===== src/rtl/input_capture_pkg.sv =====
// Shared types, reset constants and sizing helper for the input_capture front end.
// Debouncers are compiled in only when INPUT_CAPTURE_DEBOUNCE_EN is defined.
package input_capture_pkg;

  typedef enum logic [0:0] {
    ST_EMPTY = 1'b0,
    ST_FULL  = 1'b1
  } cap_state_e;

  localparam logic       RST_BIT     = 1'b0;
  localparam logic       RST_VALID   = 1'b0;
  localparam logic       RST_OVERRUN = 1'b0;
  localparam cap_state_e RST_STATE   = ST_EMPTY;

  // Counter must be able to hold DEBOUNCE_CYCLES itself.
  function automatic int unsigned dbc_cnt_width(input int unsigned cycles);
    return $clog2(cycles + 32'd1);
  endfunction

endpackage


===== src/rtl/input_capture_btn_debounce.sv =====
// Single-button debouncer: the stable level flips only after DEBOUNCE_CYCLES
// consecutive samples disagree with it.
module btn_debounce
  import input_capture_pkg::*;
#(
  parameter int unsigned DEBOUNCE_CYCLES = 16
) (
  input  logic Clk,
  input  logic Rst,
  input  logic In,
  output logic Out
);

  localparam int unsigned      CNT_W    = dbc_cnt_width(DEBOUNCE_CYCLES);
  localparam logic [CNT_W-1:0] CNT_ZERO = {CNT_W{1'b0}};
  localparam logic [CNT_W-1:0] CNT_ONE  = CNT_W'(1'b1);
  localparam logic [CNT_W-1:0] CNT_LAST = CNT_W'(DEBOUNCE_CYCLES - 32'd1);

  logic             stable_q, stable_d;
  logic [CNT_W-1:0] cnt_q, cnt_d;

  // Any agreeing sample restarts the run of disagreeing ones.
  always_comb begin
    stable_d = stable_q;
    cnt_d    = CNT_ZERO;
    if (In == stable_q) begin
      cnt_d = CNT_ZERO;
    end else if (cnt_q == CNT_LAST) begin
      stable_d = ~stable_q;
      cnt_d    = CNT_ZERO;
    end else begin
      cnt_d = cnt_q + CNT_ONE;
    end
  end

  always_ff @(posedge Clk) begin
    if (Rst) begin
      stable_q <= RST_BIT;
      cnt_q    <= CNT_ZERO;
    end else begin
      stable_q <= stable_d;
      cnt_q    <= cnt_d;
    end
  end

  assign Out = stable_q;

endmodule


===== src/rtl/input_capture.sv =====
// Board front end: synchronises switches/buttons, debounces buttons when
// INPUT_CAPTURE_DEBOUNCE_EN is defined, and hands captured operands over valid/ready.
module input_capture
  import input_capture_pkg::*;
#(
  parameter int unsigned WIDTH           = 4,
  parameter int unsigned SYNC_STAGES     = 2,
  parameter int unsigned DEBOUNCE_CYCLES = 16
) (
  input  logic               Clk,
  input  logic               Rst,
  input  logic [2*WIDTH-1:0] Sw,
  input  logic               Btn0,
  input  logic               Btn1,
  output logic [WIDTH-1:0]   InputX,
  output logic [WIDTH-1:0]   InputY,
  output logic               Cin,
  output logic               Valid,
  input  logic               Ready,
  output logic               Overrun
);

  localparam int unsigned      NBITS   = 2 * WIDTH + 2;
  localparam logic [WIDTH-1:0] OP_ZERO = {WIDTH{RST_BIT}};

  logic [NBITS-1:0] sync_q [SYNC_STAGES];
  logic [NBITS-1:0] sync_d [SYNC_STAGES];
  logic [NBITS-1:0] synced;
  logic [2*WIDTH-1:0] sw_sync;
  logic               btn0_sync, btn1_sync;
  logic               btn0_stable, btn1_stable;
  logic               btn1_prev_q;
  logic               load_event;

  cap_state_e       state_q, state_d;
  logic [WIDTH-1:0] x_q, x_d, y_q, y_d;
  logic             valid_q, valid_d;
  logic             overrun_q, overrun_d;

  // All pins share one synchroniser chain; stage 0 samples the raw pins.
  always_comb begin
    sync_d[0] = {Btn1, Btn0, Sw};
    for (int i = 1; i < SYNC_STAGES; i++) begin
      sync_d[i] = sync_q[i-1];
    end
  end

  always_ff @(posedge Clk) begin
    if (Rst) begin
      for (int i = 0; i < SYNC_STAGES; i++) begin
        sync_q[i] <= {NBITS{RST_BIT}};
      end
    end else begin
      for (int i = 0; i < SYNC_STAGES; i++) begin
        sync_q[i] <= sync_d[i];
      end
    end
  end

  assign synced    = sync_q[SYNC_STAGES-1];
  assign sw_sync   = synced[2*WIDTH-1:0];
  assign btn0_sync = synced[2*WIDTH];
  assign btn1_sync = synced[2*WIDTH+1];

`ifdef INPUT_CAPTURE_DEBOUNCE_EN
  btn_debounce #(.DEBOUNCE_CYCLES(DEBOUNCE_CYCLES)) u_db_btn0 (
    .Clk (Clk),
    .Rst (Rst),
    .In  (btn0_sync),
    .Out (btn0_stable)
  );

  btn_debounce #(.DEBOUNCE_CYCLES(DEBOUNCE_CYCLES)) u_db_btn1 (
    .Clk (Clk),
    .Rst (Rst),
    .In  (btn1_sync),
    .Out (btn1_stable)
  );
`else
  assign btn0_stable = btn0_sync;
  assign btn1_stable = btn1_sync;
`endif

  // Registered copy of the load button; only its rising edge loads.
  always_ff @(posedge Clk) begin
    if (Rst) begin
      btn1_prev_q <= RST_BIT;
    end else begin
      btn1_prev_q <= btn1_stable;
    end
  end

  assign load_event = btn1_stable & ~btn1_prev_q;

  // Capture/handshake next state; a load while stalled is dropped and flagged.
  always_comb begin
    state_d   = state_q;
    x_d       = x_q;
    y_d       = y_q;
    overrun_d = overrun_q;
    case (state_q)
      ST_EMPTY: begin
        if (load_event) begin
          x_d     = sw_sync[WIDTH-1:0];
          y_d     = sw_sync[2*WIDTH-1:WIDTH];
          state_d = ST_FULL;
        end else begin
          state_d = ST_EMPTY;
        end
      end
      ST_FULL: begin
        if (Ready) begin
          if (load_event) begin
            x_d     = sw_sync[WIDTH-1:0];
            y_d     = sw_sync[2*WIDTH-1:WIDTH];
            state_d = ST_FULL;
          end else begin
            state_d = ST_EMPTY;
          end
        end else begin
          if (load_event) begin
            overrun_d = 1'b1;
          end else begin
            overrun_d = overrun_q;
          end
        end
      end
      default: begin
        state_d = RST_STATE;
      end
    endcase
    valid_d = (state_d == ST_FULL);
  end

  always_ff @(posedge Clk) begin
    if (Rst) begin
      state_q   <= RST_STATE;
      x_q       <= OP_ZERO;
      y_q       <= OP_ZERO;
      valid_q   <= RST_VALID;
      overrun_q <= RST_OVERRUN;
    end else begin
      state_q   <= state_d;
      x_q       <= x_d;
      y_q       <= y_d;
      valid_q   <= valid_d;
      overrun_q <= overrun_d;
    end
  end

  assign InputX  = x_q;
  assign InputY  = y_q;
  assign Cin     = btn0_stable;
  assign Valid   = valid_q;
  assign Overrun = overrun_q;

endmodule

===== config.mk =====
export PLATFORM = asap7
export DESIGN_NAME = input_capture
export DESIGN_NICKNAME = d
export VERILOG_FILES = /design/src/rtl/input_capture_pkg.sv /design/src/rtl/input_capture_btn_debounce.sv /design/src/rtl/input_capture.sv
export SDC_FILE = /design/constraint.sdc
export NUM_CORES = 1
export LEC_CHECK = 0
export ABC_AREA = 1
export BUFFER_PORTS_ARGS = -buffer_cell BUFx2_ASAP7_75t_R
export CORE_UTILIZATION = 30
export CORNER = WC
export DETAILED_ROUTE_END_ITERATION = 6
export MAX_ROUTING_LAYER = M5
export PLACE_DENSITY = 0.57
export SYNTH_ARGS = -nofsm -noshare
export SYNTH_HDL_FRONTEND = slang
export SYNTH_HIERARCHICAL = 1
export SYNTH_MINIMUM_KEEP_SIZE = 0
export SYNTH_SLANG_ARGS = --single-unit

===== constraint.sdc =====
# times in ps, capacitances in fF
create_clock -name Clk -period 600 [get_ports Clk]
set_clock_uncertainty 5 [all_clocks]
set_input_delay 30 -clock Clk [delete_from_list [all_inputs] [get_ports Clk]]
set_output_delay 30 -clock Clk [all_outputs]
set_load 3 [all_outputs]

==> results of run 1 <==
## registers in the layout, summed over array words and instances, names as in the netlist
signal and count:
InputX 4, InputY 4, Overrun 1, Valid 1
btn1_prev_q 1, sync_q 20
## critical path: cells and delay by family (launching register included)
kind	cells	cell delay, ps
AOI/OAI and AO/OA	1	33
buffers and inverters	1	37
DFF	1	103
and+or+nand+nor	2	86
## per-stage QoR
| stage | hold WS [ps] | cells |
|---|---|---|
| 2_1_floorplan | 35.9 | 108 |
| 3_3_place_gp | 62.0 | 180 |
| 3_5_place_dp | 62.0 | 180 |
| 4_1_cts | 2.72 | 196 |
| 5_1_grt | 0.284 | 202 |
| 6_report | 7.47 | 202 |
## cells in the mapped netlist, drive strengths merged
cell,instances
INV,23
AOI21,8
BUF,3
AND2,10
OAI21,8
NAND3,8
DFFHQN,31
NOR2,14
NAND2,1
OA21,2
## cell usage in the layout (no fill, tap or decap), drive strengths merged
cell type,count
AND2,10
AOI21,8
BUF,45
DFFHQN,31
INV,23
NAND2,1
NAND3,8
NOR2,14
OA21,2
OAI21,8
## worst min-delay path by stage
stage	end	slack, ps	depth (start not counted)
floorplan	sync_q[0][0]	36	1
global placement	sync_q[0][8]	62	2
detailed placement	sync_q[0][3]	62	2
CTS	sync_q[0][2]	3	3
global route	sync_q[0][6]	0.3	3
finish	sync_q[0][5]	7	3
## cell type report
class / instances / area (sq um) / share of cell area
clock buffer: 6 / 0.437 / 0.0211
multi-input combinational: 51 / 5.77 / 0.279
tap: 52 / 1.52 / 0.0732
timing repair buffer: 39 / 2.84 / 0.137
inverter: 23 / 1.11 / 0.0535
sequential: 31 / 9.04 / 0.436
## cells by family (layout without fill, tap and decap cells)
family | count (synthesis) | count (layout) | share of synthesized area
buffers and inverters | 26 | 68 | 0.0839
AO/OA/AOI/OAI | 18 | 18 | 0.128
flip-flops | 31 | 31 | 0.559
AND/OR/NAND/NOR | 33 | 33 | 0.229
## routing by layer
metal / vias to the layer above / global-route usage
M3: 36 / 0.0528
M5: 0 / 0.0186
M6: 0 / -
M7: - / -
M4: 12 / 0.0216
M2: 425 / 0.0706
M1: 407 / -
## power by group through the flow
| stage | clock, mW | sequential [mW] | combinational (mW) |
|---|---|---|---|
| 2_1_floorplan | 0 | 0.0519 | 0.00470 |
| 3_3_place_gp | 0 | 0.0520 | 0.00614 |
| 3_5_place_dp | 0 | 0.0520 | 0.00620 |
| 4_1_cts | 0.0223 | 0.0501 | 0.00706 |
| 5_1_grt | 0.0241 | 0.0501 | 0.00792 |
| 6_report | 0.0216 | 0.0501 | 0.00748 |
==> impl_metrics.yaml, run 1 <==
hold_path:
  hold_path.class: "input port to register"
  hp-start: "Sw[5]"
power:
  p_leak_nw: 230
  switchingPower_mw: 0.0181
  p_sw_frac: 0.229
  p_total_mw: 0.0792
  peakVddDrop_mv: 0.814
  clockPowerShare: 0.273
  power.share.sequential: 0.633
  internal_power_mw: 0.0608
  power_frac_comb: 0.094
  powerDensity_nw_per_um2: 3820
drt:
  vias_per_cell: 4.36
  drcViolationCount: 0
  final_antenna_net_count: 0
  wl_microns: 205
  drt-m2-wl_microns: 90
  wl_m4_microns: 22
  wl_m3_microns: 84
  dr.max_layer_used: "M5"
  vias: 880
  wl_per_cell_microns: 1.01
  first_iter_violations: 1
  drt_pre_antenna_iters: 2
cts:
  worstSkewPairLatency_ps: 72
  cts_tree: "built"
  cts_buffers: 5
  cts-resized-gates: 0
  cts.sinks: 31
  cts_setup_buffers: 0
  cts_buffer_depth: 2
  ctsHoldBuffers: 10
  clk_pin_slew_ps: 41
  root_buffer: "BUFx2"
  h-tree-depth: 2
placement:
  gp_congestion: 0.514
  io_buffers: 23
  dpl.hpwl_microns: 150
  place_area_sq_um: 19.1
  place_ws_ps: 305
die:
  core_sq_um: 51.2
  ios: 24
  num_rows: 26
  start_util: 0.316
  die-area_sq_um: 87.3
  fp.dieH_microns: 9.34
  die-width_microns: 9.34
sta:
  tightest_slew_ps: 174
  finalCritPeriodShare: 0.479
  slew_violations: 0
  rsz0062_at_grt: "no"
  relSlewSlack: 0.455
  setup_viol: 0
  setup_slack_ps: 312
  fmax_mhz: 3480
  finalSetupTns_ps: 0
  min_period_ps: 288
  hold_violations: 0
finish:
  fin_nets: 164
  area_delta_synth_final_pct: 28.1
  n_antenna_cell: 0
  num-fill-cells: 258
  design_area_sq_um: 20.7
  final_util: 0.405
  drive_gt1_frac: 0.413
logic_synthesis:
  synth_top_area_frac: 0.559
  synth_seq_cells: 31
  syn_inst: 108
  synth_top_area_cell: "DFFHQNx1"
  synth_cell_types: 13
  synth.area.top_cells: "DFFHQNx1 (56%), NAND3x1 (7.9%), INVx1 (6.0%)"
  synth_nets: 121
  yosysSeqAreaShare: 0.559
  ys_warn_count: 32
  avgSynthCellArea_sq_um: 0.150
  syn-cell-area_sq_um: 16.2
global_routing:
  grt_pass1_wl_microns: 349
  grt.total_usage: 0.0427
  grt_max_degree: 21
  grt_pass1_vias: 829
  grt_overflow: 0
worst_setup_path:
  critPathCaptureType: "register"
  r2r_cells: 4
  critical_path_class: "register to register"
  crit_required_ps: 645
  cpMaxStageDelayCell: "DFFHQNx1"
  setup.worst_path.end: "Overrun"
  critical_path.max_fanout: 10
  worstPathArrival_ps: 333
  r2r_start: "Valid"
  startpoint: "Valid"
  r2r_slack_ps: 312
  critical_path.startpoint_type: "register"
  cpMostUsedCell: "NOR2x2"
  slowest_delay_ps: 103
  path_cells: "NOR2x2 -> INVx8 -> NOR2x2 -> OA21x2"
  r2r-end: "Overrun"
status:
  status: "complete, no violations"
job:
  maxCapViolations: 0
(Power assumes the default switching activity.)
==> run 2: changes to the inputs <==
--- a/config.mk
+++ b/config.mk
@@ -5,7 +5,7 @@
 export SDC_FILE = /design/constraint.sdc
 export NUM_CORES = 1
 export LEC_CHECK = 0
-export ABC_AREA = 1
+export ABC_AREA = 0
 export BUFFER_PORTS_ARGS = -buffer_cell BUFx2_ASAP7_75t_R
 export CORE_UTILIZATION = 30
 export CORNER = WC
==> constraint.sdc (replaced) <==
# times in ps, capacitances in fF
create_clock -name Clk -period 277 [get_ports Clk]
set_clock_uncertainty 5 [all_clocks]
set_input_delay 13.85 -clock Clk [delete_from_list [all_inputs] [get_ports Clk]]
set_output_delay 13.85 -clock Clk [all_outputs]
set_load 3 [all_outputs]
==> run 2 against run 1 <==
Die area down 4.8%. Sequential power increased by 120%. Synthesized cell count decreased by 15%. Fmax grew 12%. Utilization is 0.41 points higher. Largest power group unchanged. Clock power rose to 2.8 times the previous value. Critical endpoint is now InputX[1]. Wire length fell by 2.9%. Combinational power rose to 2.7 times the previous value. Critical path type unchanged.
==> impl_metrics.yaml, run 2 <==
status:
  status: "complete, no violations"
logic_synthesis:
  synth_seq_cells: 31
  ys_warn_count: 32
  yosys-top-cells-count: "DFFHQNx1 (31), INVx1 (13), NOR2x1 (12)"
  yosysSeqAreaShare: 0.595
  yosysMostFrequentCell: "DFFHQNx1"
  synthFlopType: "DFFHQNx1"
  syn-cell-area_sq_um: 15.2
  syn_inst: 92
  synth_cell_types: 15
  synth_top_area_frac: 0.595
  synth_nets: 105
  synth.area.top_cells: "DFFHQNx1 (60%), AOI211x1 (9.2%), NOR2x1 (6.9%)"
  avgSynthCellArea_sq_um: 0.165
  async_flop_share: 0
  synth_top_area_cell: "DFFHQNx1"
power:
  clockPowerShare: 0.313
  power.share.sequential: 0.582
  power_frac_comb: 0.106
  switchingPower_mw: 0.0434
  p_total_mw: 0.190
  p_sw_frac: 0.229
  peakVddDrop_mv: 1.94
  internal_power_mw: 0.146
  p_leak_nw: 230
  powerDensity_nw_per_um2: 9350
worst_setup_path:
  critPathCaptureType: "register"
  r2r_slack_ps: 20
  r2r_start: "sync_q[0][19]"
  crit_required_ps: 338
  crit_buf_inv: 1
  slowest_delay_ps: 105
  crit_cells: 3
  crit_family: "flip-flops"
  path_cells: "INVx2 -> NAND3x2 -> AOI211x1"
  r2r_cells: 3
  startpoint: "sync_q[0][19]"
  cpMaxStageDelayCell: "DFFHQNx1"
  critical_path.startpoint_type: "register"
  worstPathArrival_ps: 318
  r2r-end: "InputX[1]"
  critical_path.max_fanout: 9
  setup.worst_path.end: "InputX[1]"
  critical_path_class: "register to register"
sta:
  hold_violations: 0
  fmax_mhz: 3890
  min_period_ps: 257
  setup_viol: 0
  tightest_slew_ps: 97.5
  rsz0062_at_grt: "no"
  slew_violations: 0
  finalSetupTns_ps: 0
  relSlewSlack: 0.695
  finalCritPeriodShare: 0.929
finish:
  final_cell_mix: "BUFx2 (51), DFFHQNx1 (31), INVx1 (13), NOR2x1 (12), AND2x2 (10)"
  layout_commonest_cell: "BUFx2"
  fin_nets: 154
  layoutNonFillerInstCount: 194
  n_antenna_cell: 0
  num-fill-cells: 252
  largest_register_ff_count: 20
  area_delta_synth_final_pct: 33.7
  drive_gt1_frac: 0.535
  largest_register: "sync_q"
drt:
  dr.max_layer_used: "M5"
  vias_per_cell: 4.35
  drt_pre_antenna_iters: 2
  final_antenna_net_count: 0
  vias: 843
  wl_per_cell_microns: 1.03
  drt-m2-wl_microns: 77
  first_iter_violations: 7
  wl_microns: 199
  wl_m3_microns: 85
  drcViolationCount: 0
  wl_m4_microns: 19
placement:
  dp.cells: 165
  dpl.hpwl_microns: 148
  gp_congestion: 0.529
  io_buffers: 23
die:
  ios: 24
  die-width_microns: 9.12
  die-area_sq_um: 83.1
  core_sq_um: 49.7
  start_util: 0.306
  fp.dieH_microns: 9.12
  num_rows: 26
cts:
  clk_pin_slew_ps: 42
  cts-resized-gates: 0
  worstSkewPairLatency_ps: 73
  h-tree-depth: 2
  cts_buffers: 5
  cts_buffer_depth: 2
  cts.sinks: 31
  root_buffer: "BUFx2"
  cts_tree: "built"
job:
  maxCapViolations: 0
global_routing:
  grt_max_degree: 13
  grt_pass1_wl_microns: 352
  grt.total_usage: 0.0464
  grt_pass1_vias: 873
  grt_overflow: 0
hold_path:
  hp-start: "Rst"
  hold_path.class: "input port to register"
-- run 2: changes by cell type in the layout (fill, tap and decap cells not counted), moves of 2 or more --
cell	before	now
INVx1	22	13
BUFx2	45	51
NAND3x1	8	0
AND4x2	0	8
OAI21x1	8	0
BUFx4f	0	2
NOR2x2	3	0
AOI21x1	8	1
AOI211x1	0	8
-- run 2: final cells by class --
cell class	instances	area, sq um	area share
repair buffers	46	3.43	0.169
well taps	52	1.52	0.0747
multi-input cells	43	5.03	0.248
inverters	14	0.627	0.0309
flip-flops and latches	31	9.04	0.445
clock buffers	8	0.671	0.0330
-- run 2: kinds of logic (layout without fill, tap and decap cells) --
| family | count (synthesis) | after routing | synth area share |
|---|---|---|---|
| compound gates | 10 | 10 | 0.107 |
| buf+inv | 18 | 68 | 0.0739 |
| flops | 31 | 31 | 0.595 |
| simple gates | 33 | 33 | 0.225 |
-- run 2: tightest hold or removal path, stage by stage --
cell	delay, ps
BUFx2	19
BUFx2	49
AOI21x1	22
-- run 2: timing repair --
action,CTS,global route
endpoints found under the hold margin,20,0
setup buffers,0,0
hold buffers,21,0
-- run 2: worst min-delay path by stage --
stage / end / cells after the start / slack [ps]
floorplan: InputX[0] / 1 / 2
global placement: sync_q[0][8] / 2 / 44
detailed placement: sync_q[0][2] / 2 / 44
CTS: Overrun / 3 / 1
global route: Valid / 4 / 1
finish: Overrun / 3 / 2
-- run 2: metrics by stage --
| step | hold WS, ps | instance area [sq um] | worst slack [ps] | util |
|---|---|---|---|---|
| finish | 2.35 | 20.3 | 19.8 | 0.409 |
| floorplan | 1.85 | 15.2 | 22.0 | - |
| detailed placement | 44.3 | 18.1 | 29.5 | 0.365 |
| global route | 0.978 | 20.3 | 4.40 | 0.409 |
| global placement | 44.3 | 18.1 | 37.1 | 0.365 |
| CTS | 1.41 | 20.3 | 17.7 | 0.409 |
-- run 2: routing by layer --
layer	vias to the layer above	track usage
M1	390	-
M2	402	0.0680
M3	32	0.0607
M4	19	0.0211
M5	0	0.0285
M6	0	-
M7	-	-
-- run 2: power by group through the flow --
stage / clock network, mW / logic, mW / registers (mW)
6_report: 0.0594 / 0.0201 / 0.110
4_1_cts: 0.0606 / 0.0204 / 0.111
2_1_floorplan: 0 / 0.0118 / 0.114
3_3_place_gp: 0 / 0.0163 / 0.115
5_1_grt: 0.0641 / 0.0213 / 0.111
3_5_place_dp: 0 / 0.0164 / 0.115
==> run 3: changes to the inputs <==
--- a/config.mk
+++ b/config.mk
@@ -7,6 +7,7 @@
 export LEC_CHECK = 0
 export ABC_AREA = 0
 export BUFFER_PORTS_ARGS = -buffer_cell BUFx2_ASAP7_75t_R
+export CORE_ASPECT_RATIO = 0.6
 export CORE_UTILIZATION = 30
 export CORNER = WC
 export DETAILED_ROUTE_END_ITERATION = 6
==> run 3 against run 2 <==
Total power grew 2.6%. Critical path depth is the same. Utilization shrank 0.16 points. Wire length grew 15%. Global-route usage grew 0.26 points. First-iteration DRC count grew 43%. Combinational power is essentially flat. Sequential cell count is the same. Final area shrank 1.1%. Setup slack lost 3.9 ps. Highest routed layer unchanged. Fmax shrank 1.5%. Non-clock buffer count grew 1.
==> impl_metrics.yaml, run 3 (synthesis gave the netlist of run 2 again) <==
finish:
  largest_register: "sync_q"
  drive_gt1_frac: 0.538
  n_antenna_cell: 0
  area_delta_synth_final_pct: 32.2
  final_cell_mix: "BUFx2 (53), DFFHQNx1 (31), INVx1 (13), NOR2x1 (12), AND2x2 (10)"
  largest_register_ff_count: 20
  layout_commonest_cell: "BUFx2"
  fin_nets: 155
power:
  p_leak_nw: 233
  peakVddDrop_mv: 2.79
  p_total_mw: 0.195
  powerDensity_nw_per_um2: 9710
worst_setup_path:
  critical_path.max_fanout: 6
  crit_cells: 3
  crit_buf_inv: 1
  critPathCaptureType: "register"
  cpMaxStageDelayCell: "DFFHQNx1"
  startpoint: "btn1_prev_q"
  critical_path.startpoint_type: "register"
  worstPathArrival_ps: 322
  r2r_cells: 3
  critical_path_class: "register to register"
  crit_family: "flip-flops"
  slowest_delay_ps: 121
  r2r_start: "btn1_prev_q"
  crit_required_ps: 338
  path_cells: "BUFx2 -> AND4x2 -> AOI211x1"
cts:
  cts_buffers: 5
  cts_tree: "built"
  cts.sinks: 31
  cts-resized-gates: 0
  h-tree-depth: 2
  root_buffer: "BUFx2"
  worstSkewPairLatency_ps: 73
  clk_pin_slew_ps: 44
  cts_buffer_depth: 2
sta:
  tightest_slew_ps: 97.3
  setup_viol: 0
  slew_violations: 0
  finalSetupTns_ps: 0
  fmax_mhz: 3830
  finalCritPeriodShare: 0.943
  rsz0062_at_grt: "no"
  hold_violations: 0
  min_period_ps: 261
  relSlewSlack: 0.696
placement:
  dpl.hpwl_microns: 157
  gp_congestion: 0.515
  io_buffers: 23
drt:
  wl_per_cell_microns: 1.25
  final_antenna_net_count: 0
  wl_microns: 228
  vias_per_cell: 4.74
  vias: 868
  drcViolationCount: 0
  first_iter_violations: 10
  drt_pre_antenna_iters: 4
global_routing:
  grt_pass1_wl_microns: 388
  grt_pass1_vias: 964
  grt_overflow: 0
  grt.total_usage: 0.0490
  grt_max_degree: 15
hold_path:
  hold_depth: 4
  hold_path.class: "input port to register"
  hp-start: "Ready"
status:
  status: "complete, no violations"
die:
  core_sq_um: 49.3
  die-area_sq_um: 84.0
  fp.dieH_microns: 7.51
  ios: 24
  num_rows: 20
  start_util: 0.308
  die-width_microns: 11.2
job:
  maxCapViolations: 0
[run 3: changes by cell type in the layout (fill, tap and decap cells not counted), sizes merged]
cell / before / now
BUF: 54 / 55
[run 3: layout make-up]
class / count / area, sq um
Fill cell: 249 / 29.2
Inverter: 14 / 0.627
Multi-Input combinational cell: 43 / 5.03
Tap cell: 40 / 1.17
Clock buffer: 8 / 0.714
Sequential cell: 31 / 9.04
Timing Repair Buffer: 47 / 3.50
[run 3: per-stage QoR]
stage / std cells / hold WS, ps / worst slack, ps / instance area, sq um / utilization
after floorplan: 92 / 1.85 / 22.0 / 15.2 / -
after global placement: 153 / 44.1 / 28.9 / 17.8 / 0.360
after detailed placement: 153 / 44.5 / 23.7 / 17.8 / 0.360
after CTS: 183 / 3.00 / 12.7 / 20.1 / 0.407
after global routing: 183 / 1.16 / 5.99 / 20.1 / 0.407
final: 183 / 5.51 / 15.9 / 20.1 / 0.407
[run 3: worst min-delay path: stages]
cell and delay, ps:
BUFx2 20, OR2x6 36, OA21x2 29, NOR2x1 11
[run 3: where the power goes]
group / leakage [nW] / switching, mW / internal [mW]
combinational: 137 / 0.00910 / 0.0110
clock: 10.8 / 0.0324 / 0.0316
sequential: 84.7 / 0.00239 / 0.108
[run 3: what timing repair did]
item,4_1_cts,5_1_grt
endpoints found under the hold margin,17,0
setup buffers,0,0
hold buffers,22,0
[run 3: worst paths after layout]
| kind | slack, ps | to |
|---|---|---|
| worst min-delay path | 6 | Valid |
| worst max-delay path | 16 | InputY[3] |
| worst min register to register | 64 | sync_q[0][11] |
| worst max register to register | 16 | InputY[3] |
[run 3: routing by layer]
metal  track usage  routed length, microns  up-vias
M7               -                       0        -
M6               -                       0        0
M5          0.0156                      10        0
M4          0.0275                      18       19
M3          0.0697                     100       35
M2          0.0732                      98      422
M1               -                       -      392
